===== src/rtl/md_pkg.sv =====
`default_nettype none
// ============================================================================
//  Module      : md_pkg
//  Description : Shared encodings for the RV32M multiply/divide unit.
//  Revision    : 1.0
// ============================================================================
package md_pkg;

    localparam int XLEN_DEFAULT = 32;

    typedef enum logic [2:0] {
        MD_MUL    = 3'd0,
        MD_MULH   = 3'd1,
        MD_MULHSU = 3'd2,
        MD_MULHU  = 3'd3,
        MD_DIV    = 3'd4,
        MD_DIVU   = 3'd5,
        MD_REM    = 3'd6,
        MD_REMU   = 3'd7
    } md_op_e;

    typedef enum logic [1:0] {
        S_IDLE = 2'd0,
        S_PREP = 2'd1,
        S_CALC = 2'd2,
        S_FIX  = 2'd3
    } md_state_e;

    function automatic logic op_is_div(input md_op_e op);
        return op[2];
    endfunction

    function automatic logic op_is_rem(input md_op_e op);
        return (op == MD_REM) || (op == MD_REMU);
    endfunction

    function automatic logic op_in1_signed(input md_op_e op);
        return (op == MD_MULH) || (op == MD_MULHSU) || (op == MD_DIV) || (op == MD_REM);
    endfunction

    function automatic logic op_in2_signed(input md_op_e op);
        return (op == MD_MULH) || (op == MD_DIV) || (op == MD_REM);
    endfunction

endpackage
`default_nettype wire


===== src/rtl/md_iter_core.sv =====
`default_nettype none
// ============================================================================
//  Module      : md_iter_core
//  Description : One radix-2 step: shift-add multiply or restoring divide.
//  Revision    : 1.0
// ============================================================================
module md_iter_core #(
    parameter int XLEN = 32
) (
    input  logic              is_div,
    input  logic [2*XLEN-1:0] acc,
    input  logic [XLEN-1:0]   opnd,
    output logic [2*XLEN-1:0] acc_nxt
);

    logic [XLEN:0] w_sum;
    logic [XLEN:0] w_rem_hi;
    logic [XLEN:0] w_diff;

    always_comb begin
        w_sum    = {1'b0, acc[2*XLEN-1:XLEN]} + (acc[0] ? {1'b0, opnd} : {(XLEN+1){1'b0}});
        // Partial remainder after shifting in the next dividend bit
        w_rem_hi = acc[2*XLEN-1:XLEN-1];
        w_diff   = w_rem_hi - {1'b0, opnd};
        if (is_div) begin
            if (!w_diff[XLEN]) begin
                acc_nxt = {w_diff[XLEN-1:0], acc[XLEN-2:0], 1'b1};
            end else begin
                acc_nxt = {w_rem_hi[XLEN-1:0], acc[XLEN-2:0], 1'b0};
            end
        end else begin
            acc_nxt = {w_sum, acc[XLEN-1:1]};
        end
    end

endmodule
`default_nettype wire


===== src/rtl/md_unit.sv =====
`default_nettype none
// ============================================================================
//  Module      : md_unit
//  Description : Iterative RV32M multiply/divide unit with start/busy/done.
//                Optional zero-operand early completion: MD_EARLY_OUT_EN.
//  Revision    : 1.0
// ============================================================================
module md_unit
    import md_pkg::*;
#(
    parameter int XLEN = XLEN_DEFAULT,
    parameter int ITER = XLEN
) (
    input  logic            clk,
    input  logic            rst_n,
    input  logic            start,
    input  logic [XLEN-1:0] in1,
    input  logic [XLEN-1:0] in2,
    input  logic [2:0]      md_op,
    output logic            busy,
    output logic            done,
    output logic [XLEN-1:0] md_out
);

    localparam int                 c_CNT_W    = (ITER > 1) ? $clog2(ITER) : 1;
    localparam logic [c_CNT_W-1:0] c_CNT_LAST = c_CNT_W'(ITER - 1);

    md_state_e           r_state, w_state_nxt;
    md_op_e              r_op;
    logic [XLEN-1:0]     r_in1, r_in2, r_opnd, r_md_out;
    logic [2*XLEN-1:0]   r_acc, w_acc_nxt, w_prod;
    logic [c_CNT_W-1:0]  r_cnt;
    logic                r_neg;

    logic                w_is_div, w_in1_neg, w_in2_neg, w_in2_zero, w_neg;
    logic [XLEN-1:0]     w_mag1, w_mag2, w_quo, w_rem, w_result;

    md_iter_core #(.XLEN(XLEN)) u_core (
        .is_div  (w_is_div),
        .acc     (r_acc),
        .opnd    (r_opnd),
        .acc_nxt (w_acc_nxt)
    );

    always_comb begin
        w_is_div   = op_is_div(r_op);
        w_in1_neg  = op_in1_signed(r_op) & r_in1[XLEN-1];
        w_in2_neg  = op_in2_signed(r_op) & r_in2[XLEN-1];
        w_mag1     = w_in1_neg ? -r_in1 : r_in1;
        w_mag2     = w_in2_neg ? -r_in2 : r_in2;
        w_in2_zero = (r_in2 == '0);
        // Divide by zero must yield all ones, so its quotient is never negated
        if (op_is_rem(r_op))             w_neg = w_in1_neg;
        else if (w_is_div && w_in2_zero) w_neg = 1'b0;
        else                             w_neg = w_in1_neg ^ w_in2_neg;

        w_prod = r_neg ? -w_acc_nxt : w_acc_nxt;
        w_quo  = r_neg ? -w_acc_nxt[XLEN-1:0] : w_acc_nxt[XLEN-1:0];
        w_rem  = r_neg ? -w_acc_nxt[2*XLEN-1:XLEN] : w_acc_nxt[2*XLEN-1:XLEN];
        case (r_op)
            MD_MUL:                       w_result = w_prod[XLEN-1:0];
            MD_MULH, MD_MULHSU, MD_MULHU: w_result = w_prod[2*XLEN-1:XLEN];
            MD_DIV, MD_DIVU:              w_result = w_quo;
            default:                      w_result = w_rem;
        endcase
    end

`ifdef MD_EARLY_OUT_EN
    logic            w_early;
    logic [XLEN-1:0] w_early_res;

    always_comb begin
        w_early     = w_is_div ? w_in2_zero : ((r_in1 == '0) || w_in2_zero);
        w_early_res = '0;
        if (w_is_div) w_early_res = op_is_rem(r_op) ? r_in1 : '1;
    end
`endif

    always_ff @(posedge clk or negedge rst_n) begin
        if (!rst_n) r_state <= S_IDLE;
        else        r_state <= w_state_nxt;
    end

    always_comb begin
        w_state_nxt = r_state;
        case (r_state)
            S_IDLE: if (start) w_state_nxt = S_PREP;
            S_PREP: begin
`ifdef MD_EARLY_OUT_EN
                if (w_early) w_state_nxt = S_FIX;
                else         w_state_nxt = S_CALC;
`else
                w_state_nxt = S_CALC;
`endif
            end
            S_CALC: if (r_cnt == c_CNT_LAST) w_state_nxt = S_FIX;
            default: w_state_nxt = S_IDLE;
        endcase
    end

    always_ff @(posedge clk or negedge rst_n) begin
        if (!rst_n) begin
            r_in1    <= '0;
            r_in2    <= '0;
            r_op     <= MD_MUL;
            r_acc    <= '0;
            r_opnd   <= '0;
            r_cnt    <= '0;
            r_neg    <= 1'b0;
            r_md_out <= '0;
        end else begin
            case (r_state)
                S_IDLE: begin
                    if (start) begin
                        r_in1 <= in1;
                        r_in2 <= in2;
                        r_op  <= md_op_e'(md_op);
                    end
                end
                S_PREP: begin
                    r_cnt <= '0;
                    r_neg <= w_neg;
                    // Multiply shifts the multiplier out of the low half; divide shifts the dividend
                    if (w_is_div) begin
                        r_acc  <= {{XLEN{1'b0}}, w_mag1};
                        r_opnd <= w_mag2;
                    end else begin
                        r_acc  <= {{XLEN{1'b0}}, w_mag2};
                        r_opnd <= w_mag1;
                    end
`ifdef MD_EARLY_OUT_EN
                    if (w_early) r_md_out <= w_early_res;
`endif
                end
                S_CALC: begin
                    r_acc <= w_acc_nxt;
                    r_cnt <= r_cnt + c_CNT_W'(1);
                    if (r_cnt == c_CNT_LAST) r_md_out <= w_result;
                end
                default: ;
            endcase
        end
    end

    assign busy   = (r_state == S_PREP) || (r_state == S_CALC);
    assign done   = (r_state == S_FIX);
    assign md_out = r_md_out;

endmodule
`default_nettype wire


===== config.mk =====
export PLATFORM = asap7
export DESIGN_NAME = md_unit
export DESIGN_NICKNAME = d
export VERILOG_FILES = /design/src/rtl/md_pkg.sv /design/src/rtl/md_iter_core.sv /design/src/rtl/md_unit.sv
export SDC_FILE = /design/constraint.sdc
export NUM_CORES = 1
export LEC_CHECK = 0
export ABC_AREA = 1
export BUFFER_PORTS_ARGS = -buffer_cell BUFx2_ASAP7_75t_R
export CORE_ASPECT_RATIO = 1.2
export CORE_UTILIZATION = 40
export CORNER = BC
export CTS_BUF_LIST = BUFx8_ASAP7_75t_R
export DETAILED_ROUTE_END_ITERATION = 8
export MAX_ROUTING_LAYER = M5
export SYNTH_ARGS = -nofsm -noshare
export SYNTH_HDL_FRONTEND = slang
export SYNTH_SLANG_ARGS = --single-unit

===== constraint.sdc =====
# times in ps, capacitances in fF
create_clock -name clk -period 570 [get_ports clk]
set_clock_uncertainty 20 [all_clocks]
set_input_delay 28.5 -clock clk [delete_from_list [all_inputs] [get_ports clk]]
set_output_delay 28.5 -clock clk [all_outputs]
set_load 3 [all_outputs]

==> results of run 1 <==
==> cell usage after synthesis, types with 20 or more instances <==
master and n:
NOR3x1 20, AND2x2 120, XNOR2x2 39, NAND2x1 398, OA21x2 173, NAND2x2 23
OAI21x1 240, AOI21x1 287, AND3x1 60, BUFx2 88, DFFASRHQNx1 203, OR2x2 35
INVx1 383, NOR2x1 325, XOR2x2 154, AO22x1 43, NAND3x1 37, AO21x1 156
OAI22x1 25
==> metal layers <==
layer  part of all wire [%]  routed length (um)
M2                       37                3740
M6                        0                   0
M3                       54                5450
M5                      2.1                 215
M4                      7.2                 727
M7                        0                   0
==> final timing paths <==
path	from	endpoint	slack, ps	depth (start not counted)
setup / recovery	r_opnd[0]	md_out[23]	34	24
hold / removal	rst_n	md_out[14]	2	5
setup reg to reg	r_opnd[0]	md_out[23]	34	24
hold reg to reg	md_out[2]	md_out[2]	21	1
max in group asynchronous	rst_n	r_acc[32]	437	5
min in group clk	in2[15]	r_in2[15]	5	6
==> critical path, cell delays in order (launching register included) <==
cell,delay (ps)
DFFASRHQNx1,50
INVx1,21
NAND2x1,18
INVx1,12
FAx1,36
OAI21x1,16
AOI21x1,19
NAND2x1,10
AOI21x1,18
OAI21x1,15
NAND3x1,20
NAND2x2,23
BUFx6f,27
NAND2x1,19
INVx1,10
OAI21x1,27
NOR2x1,21
NAND2x1,15
NOR2x1,17
INVx1,17
NAND2x1,17
NAND2x1,22
OR2x2,18
AOI21x1,8
AOI21x1,9
==> flip-flops by register name (all words and copies together) (netlist names) <==
register	count
r_acc	64
r_neg	1
r_cnt	5
md_out	32
r_state	2
r_in2	32
r_in1	32
r_op	3
r_opnd	32
==> what timing repair did <==
item,CTS,global route
hold buffers,336,0
setup buffers,0,0
setup endpoints to repair,0,0
hold endpoints to repair,140,0
==> area by class of cell <==
class / instances / area [sq um] / share of cell area [%]
Sequential cell: 203 / 77.0 / 19.3
Clock buffer: 31 / 5.42 / 1.36
Tie cell: 203 / 8.88 / 2.22
Multi-Input combinational cell: 2253 / 244 / 61.2
Clock inverter: 15 / 0.889 / 0.223
Inverter: 403 / 18.0 / 4.50
Tap cell: 298 / 8.69 / 2.18
Timing Repair Buffer: 478 / 36.0 / 9.01
==> kinds of logic (layout without fill, tap and decap cells) <==
kind of cell,Yosys count,in the layout,share of synthesized area [%]
and+or+nand+nor,1072,1072,29.1
xor gates and xnor gates,199,199,9.15
AOI/OAI and AO/OA,978,978,31.4
DFF,203,203,22.0
other,1,203,0.0125
adders and majority gates,4,4,0.192
buffers and inverters,526,927,8.14
==> metrics by stage <==
| step | util, % | cell area [sq um] | setup WS [ps] |
|---|---|---|---|
| final | 46.1 | 399 | 33.8 |
| after global placement | 42.5 | 368 | 55.4 |
| after CTS | 46.1 | 399 | 47.2 |
| after floorplan | - | 359 | 111 |
| after detailed placement | 42.5 | 368 | 49.5 |
| after global routing | 46.1 | 399 | 19.5 |
==> results.toml, run 1 <==
[outcome]
status = "completed"

[floorplanning]
die-area_sq_um = 997
rows = 119
coreArea_sq_um = 866
start_util_pct = 40.4
die_height_um = 34.4
pin_count = 104
die_w_um = 29.0

[cts]
cts_tree = "built"
cts.path.max_buffers = 3
clk_pin_slew_worst_paths_ps = 13
insertion_delay_ps = 68
clock-sinks = 203
cts-root-buf = "BUFx8"
htreeDepth = 1
numCtsBuffers = 25

[global_routing]
grt_pass1_vias = 25100
use_m3_pct = 27.3
grt_pass1_wl_um = 14800
grt_max_degree = 86
use_m2_pct = 27.0
grt_usage_pct = 15.7
grt_remaining_overflow = 0
use_m4_pct = 1.81
busiest_layer = "M3"

[yosys]
ys_seq_area_share_pct = 22.0
synth_ff_type = "DFFASRHQNx1"
synth_cell_type_count = 47
yosysTopAreaCellShare_pct = 22.0
syn_area_sq_um = 350
syn_area_per_cell_sq_um = 0.117
synth.area.top_cells = "DFFASRHQNx1 (22%), NAND2x1 (10%), AOI21x1 (9.6%), NOR2x1 (8.1%), OAI21x1 (8.0%)"
yosysWarnings = 1
ys_ff_latch = 203
syn_inst = 2983
post-synth-top-area-cell = "DFFASRHQNx1"
async_flop_share_pct = 100

[timing]
max_freq_mhz = 1870
slew-limit-headroom_pct = 13.3
tns_ps = 0
rsz0062_at_grt = "false"
setup_viol = 0
slew_violations = 0
min_period_ps = 536
worst_pin_slew_ps = 277
fin_crit_sh_pct = 94.1
holdWs_ps = 2.29
finalHoldViolations = 0

[drt]
drcViolationCount = 0
wire_per_inst_um = 2.61
via_count = 28000
ant_nets = 0
wirelength_um = 10100
viasPerCell = 7.20
first_pass_iters = 5
drtIter0Drc = 539

[worst_setup_path]
crit_path_max_fanout = 19
critPathLaunchType = "flip-flop"
required_ps = 600
crit_arrival_ps = 566
critPathKind = "reg -> reg"
critPathCaptureType = "flip-flop"

[place]
gp_congestion = 0.698
dp_cells = 3502
port-buffer-count = 103
dp_hpwl_um = 8030

[finish]
final_cells = 3884
final_common_cell = "BUFx2"
antenna_cells = 0
area.growth.synth_to_final_pct = 14.2
n_fill_cell = 4733
nNetsFinal = 3639
layout_common_cells = "BUFx2 (437), NAND2x1 (398), INVx1 (389), NOR2x1 (324), AOI21x1 (287)"
drive_gt1_share_pct = 31.3

[job]
maxCapViolCount = 0

[hold_path]
hp-class = "in -> async"
Power of run 1 is not shown: default switching activity piles up to over one toggle a cycle in this logic, so the estimate is an artifact.
==> run 2: changes to the inputs <==
==> constraint.sdc (replaced) <==
# times in ps, capacitances in fF
create_clock -name clk -period 600 [get_ports clk]
set_clock_uncertainty 20 [all_clocks]
set_input_delay 30 -clock clk [delete_from_list [all_inputs] [get_ports clk]]
set_output_delay 30 -clock clk [all_outputs]
set_load 3 [all_outputs]
==> results.toml, run 2 (synthesis results as in run 1) <==
[outcome]
status = "completed"

[floorplanning]
pin_count = 104
start_util_pct = 40.4
coreArea_sq_um = 866
die_height_um = 34.4
die-area_sq_um = 997
die_w_um = 29.0
rows = 119

[worst_setup_path]
crit_slowest_cell = "DFFASRHQNx1"
critPathKind = "reg -> reg"
regToRegEndpoint = "md_out[23]"
crit_path_cell_trace = "INVx1 > NAND2x1 > INVx1 > FAx1 > INVx1 > NOR2x1 > OAI21x1 > OAI21x1 > NAND2x1 > AOI21x1 > OAI21x1 > NAND2x2 > BUFx3 > OAI21x1 > OAI21x1 > NOR2x1 > NAND2x1 > NOR2x1 > INVx1 > NAND2x1 > NAND2x1 > OR2x2 > AOI21x1 > AOI21x1"
slowest_delay_ps = 50
crit_arrival_ps = 600
worstReg2RegStart = "r_opnd[0]"
critPathCaptureType = "flip-flop"
r2r_cells = 24
rrSetupSlack_ps = 30
crit_path_max_fanout = 22
required_ps = 630
critPathTopFamily = "simple AND/OR/NAND/NOR gates"
critPathLaunchType = "flip-flop"
crit_buf_inv = 5

[cts]
cts.path.max_buffers = 3
cts-root-buf = "BUFx8"
clk_pin_slew_worst_paths_ps = 12
htreeDepth = 1
clock-sinks = 203
cts_tree = "built"
insertion_delay_ps = 66
numCtsBuffers = 26

[drt]
wirelength_um = 10000
via_count = 27800
drcViolationCount = 0
ant_nets = 0
wire_per_inst_um = 2.58
drtIter0Drc = 460
first_pass_iters = 5
viasPerCell = 7.18

[hold_path]
hp-class = "in -> reg"
hold_end = "r_in2[14]"
min_from = "in2[14]"
holdPathStages = 6

[timing]
worst_pin_slew_ps = 279
slew-limit-headroom_pct = 12.9
min_period_ps = 570
fin_crit_sh_pct = 95.1
slew_violations = 0
max_freq_mhz = 1750
tns_ps = 0
holdWs_ps = 6.33
rsz0062_at_grt = "false"
finalHoldViolations = 0
setup_viol = 0

[global_routing]
grt_remaining_overflow = 0
grt_usage_pct = 15.6
grt_pass1_vias = 24900
grt_max_degree = 70
grt_pass1_wl_um = 14800

[finish]
layout_common_cells = "BUFx2 (432), NAND2x1 (398), INVx1 (385), NOR2x1 (324), AOI21x1 (287)"
multi_input_area_sq_um = 244
seqCellArea_sq_um = 77.0
nNetsFinal = 3630
n_fill_cell = 4766
final_cells = 3872
final_common_cell = "BUFx2"
drive_gt1_share_pct = 31.2
largest_register_ffs = 64
antenna_cells = 0
largest_register = "r_acc"
area.growth.synth_to_final_pct = 14.0

[place]
dp_hpwl_um = 7960
port-buffer-count = 103
dp_cells = 3498
gp_congestion = 0.694

[job]
maxCapViolCount = 0
## run 2: changes by cell type in the layout (fill, tap and decap cells not counted), sizes merged
cell	previous run	this run
BUF	509	503
INV	418	412
## run 2: layout make-up
class                      count  area share [%]
multi-input combinational   2253            61.3
sequential                   203            19.3
timing repair buffer         468            8.78
inverter                     403            4.51
tie                          203            2.23
tap                          298            2.18
clock buffer                  35            1.54
clock inverter                 9           0.132
## run 2: worst max-delay path by stage
stage	from	endpoint	slack, ps	cells past startpoint
2_1_floorplan	r_opnd[0]	md_out[21]	141	24
3_3_place_gp	r_opnd[0]	md_out[23]	57	24
3_5_place_dp	r_opnd[0]	md_out[23]	50	24
4_1_cts	r_opnd[0]	md_out[23]	49	24
5_1_grt	r_opnd[0]	md_out[23]	13	24
6_report	r_opnd[0]	md_out[23]	30	24
## run 2: timing repair
action,in CTS,in global routing
hold buffers,330,0
gates resized for setup,0,0
hold endpoints to repair,129,0
setup endpoints to repair,0,0
setup buffers,0,0
## run 2: worst register-to-register path, delay by kind of cell (launching register included)
family | cells | stage delay [ps]
fa+ha+maj | 1 | 36
compound gates | 8 | 119
buf+inv | 5 | 132
simple gates | 10 | 198
flops | 1 | 50
## run 2: stage by stage
stage / util [%] / area (sq um) / setup slack [ps]
3_5_place_dp: 42.5 / 368 / 50.2
4_1_cts: 46.0 / 399 / 48.9
5_1_grt: 46.0 / 399 / 13.2
2_1_floorplan: - / 359 / 141
6_report: 46.0 / 399 / 29.6
3_3_place_gp: 42.5 / 368 / 56.8
## run 2: layer usage
| layer | GRT usage (%) | routed length, um | up-vias |
|---|---|---|---|
| M7 | - | 0 | - |
| M6 | - | 0 | 0 |
| M5 | 2.03 | 238 | 0 |
| M4 | 1.93 | 731 | 118 |
| M3 | 26.8 | 5330 | 1292 |
| M2 | 26.8 | 3700 | 15700 |
| M1 | - | - | 10700 |
Power of run 2 is left out for the same reason.
==> run 3: changes to the inputs <==
--- a/config.mk
+++ b/config.mk
@@ -7,7 +7,8 @@
 export LEC_CHECK = 0
 export ABC_AREA = 1
 export BUFFER_PORTS_ARGS = -buffer_cell BUFx2_ASAP7_75t_R
-export CORE_ASPECT_RATIO = 1.2
+export CAP_MARGIN = 5
+export CORE_ASPECT_RATIO = 1.75
 export CORE_UTILIZATION = 40
 export CORNER = BC
 export CTS_BUF_LIST = BUFx8_ASAP7_75t_R
==> results.toml, run 3 (synthesis results as in run 1) <==
[job]
maxCapViolCount = 0

[drt]
ant_nets = 0
first_pass_iters = 4
drcViolationCount = 0
wl_m2_um = 3160
wire_per_inst_um = 2.81
viasPerCell = 7.22
drtIter0Drc = 363
m3_length_um = 6410
wl_m4_um = 499
via_count = 27700
wirelength_um = 10800

[worst_setup_path]
rrSetupSlack_ps = 49
critPathKind = "reg -> reg"
r2r_cells = 22
crit_arrival_ps = 581
critPathLaunchType = "flip-flop"
crit_path_max_fanout = 25
critPathCaptureType = "flip-flop"
regToRegEndpoint = "md_out[21]"
required_ps = 630
worstReg2RegStart = "r_opnd[0]"

[finish]
nNetsFinal = 3609
antenna_cells = 0
largest_register = "r_acc"
drive_gt1_share_pct = 30.8
area.growth.synth_to_final_pct = 13.4
final_common_cell = "BUFx2"
layout_common_cells = "BUFx2 (411), NAND2x1 (398), INVx1 (385), NOR2x1 (324), AOI21x1 (287)"
n_fill_cell = 4612
final_cells = 3841
largest_register_ffs = 64

[timing]
rsz0062_at_grt = "false"
slew-limit-headroom_pct = 33.7
finalHoldViolations = 0
min_period_ps = 551
tns_ps = 0
setup_viol = 0
fin_crit_sh_pct = 91.8
slew_violations = 0
max_freq_mhz = 1810
worst_pin_slew_ps = 212

[cts]
numCtsBuffers = 24
clock-sinks = 203
htreeDepth = 1
insertion_delay_ps = 66
cts_tree = "built"
cts.path.max_buffers = 3
cts-root-buf = "BUFx8"
post_cts_resized = 0
clk_pin_slew_worst_paths_ps = 14

[place]
dp_cells = 3490
gp_congestion = 0.713
dp_hpwl_um = 8840
port-buffer-count = 103

[global_routing]
grt_remaining_overflow = 0
grt_usage_pct = 16.7
grt_max_degree = 66
grt_pass1_wl_um = 15500
grt_pass1_vias = 25400

[hold_path]
hold_end = "r_in1[20]"
min_from = "in1[20]"
hp-class = "in -> reg"
holdPathStages = 6

[floorplanning]
pin_count = 104
start_util_pct = 40.3
die_w_um = 24.4
coreArea_sq_um = 867
rows = 144
die_height_um = 41.1
die-area_sq_um = 1000

[outcome]
status = "completed"
[run 3: layout make-up]
| type | count | area [sq um] | share of cell area (%) |
|---|---|---|---|
| tie cells | 203 | 8.88 | 2.24 |
| multi-input cells | 2253 | 244 | 61.6 |
| flip-flops and latches | 203 | 77.0 | 19.4 |
| repair buffers | 449 | 33.6 | 8.47 |
| clock buffers | 30 | 5.25 | 1.32 |
| inverters | 403 | 18.0 | 4.53 |
| well taps | 288 | 8.40 | 2.12 |
| clock inverters | 12 | 0.991 | 0.250 |
[run 3: critical path: stages (launching register included)]
cell         delay, ps
DFFASRHQNx1         51
INVx1               21
NAND2x1             19
INVx1               12
FAx1                37
INVx1               21
NOR2x1              12
OAI21x1             12
OAI21x1             15
NAND2x1             12
AOI21x1             15
OAI21x1             12
NAND2x2             48
AOI21x1             16
AOI21x1             35
NOR2x1              25
NAND2x1             21
OAI21x1             19
NAND3x2             34
NOR2x2              15
AOI21x1             12
OAI21x1             13
AOI21x1              9
[run 3: metrics by stage]
| stage | utilization (%) | hold slack [ps] | instance area [sq um] | worst slack [ps] |
|---|---|---|---|---|
| 2_1_floorplan | - | -6.90 | 359 | 141 |
| 3_5_place_dp | 42.4 | 20.4 | 368 | 56.5 |
| 3_3_place_gp | 42.4 | 20.5 | 368 | 63.7 |
| 5_1_grt | 45.7 | 2.32 | 396 | 24.8 |
| 6_report | 45.7 | 5.96 | 396 | 48.9 |
| 4_1_cts | 45.7 | 0.0271 | 396 | 54.2 |
[run 3: worst max-delay path by stage]
stage              start         end  slack [ps]
2_1_floorplan  r_opnd[0]  md_out[21]         141
3_5_place_dp   r_opnd[0]  md_out[28]          56
4_1_cts        r_opnd[0]  md_out[30]          54
6_report       r_opnd[0]  md_out[21]          49
3_3_place_gp   r_opnd[0]  md_out[28]          64
5_1_grt        r_opnd[0]  md_out[21]          25
[run 3: repair_timing]
action | in CTS | in global routing
hold endpoints to repair | 144 | 0
hold buffers | 309 | 0
setup buffers | 0 | 0
[run 3: metal layers]
layer,part of all wire (%),up-vias,track usage [%]
M7,0,-,-
M4,4.6,197,1.30
M1,-,10600,-
M3,59,1143,32.5
M6,0,0,-
M5,6.7,0,5.38
M2,29,15700,22.0
Power of run 3 is left out for the same reason.
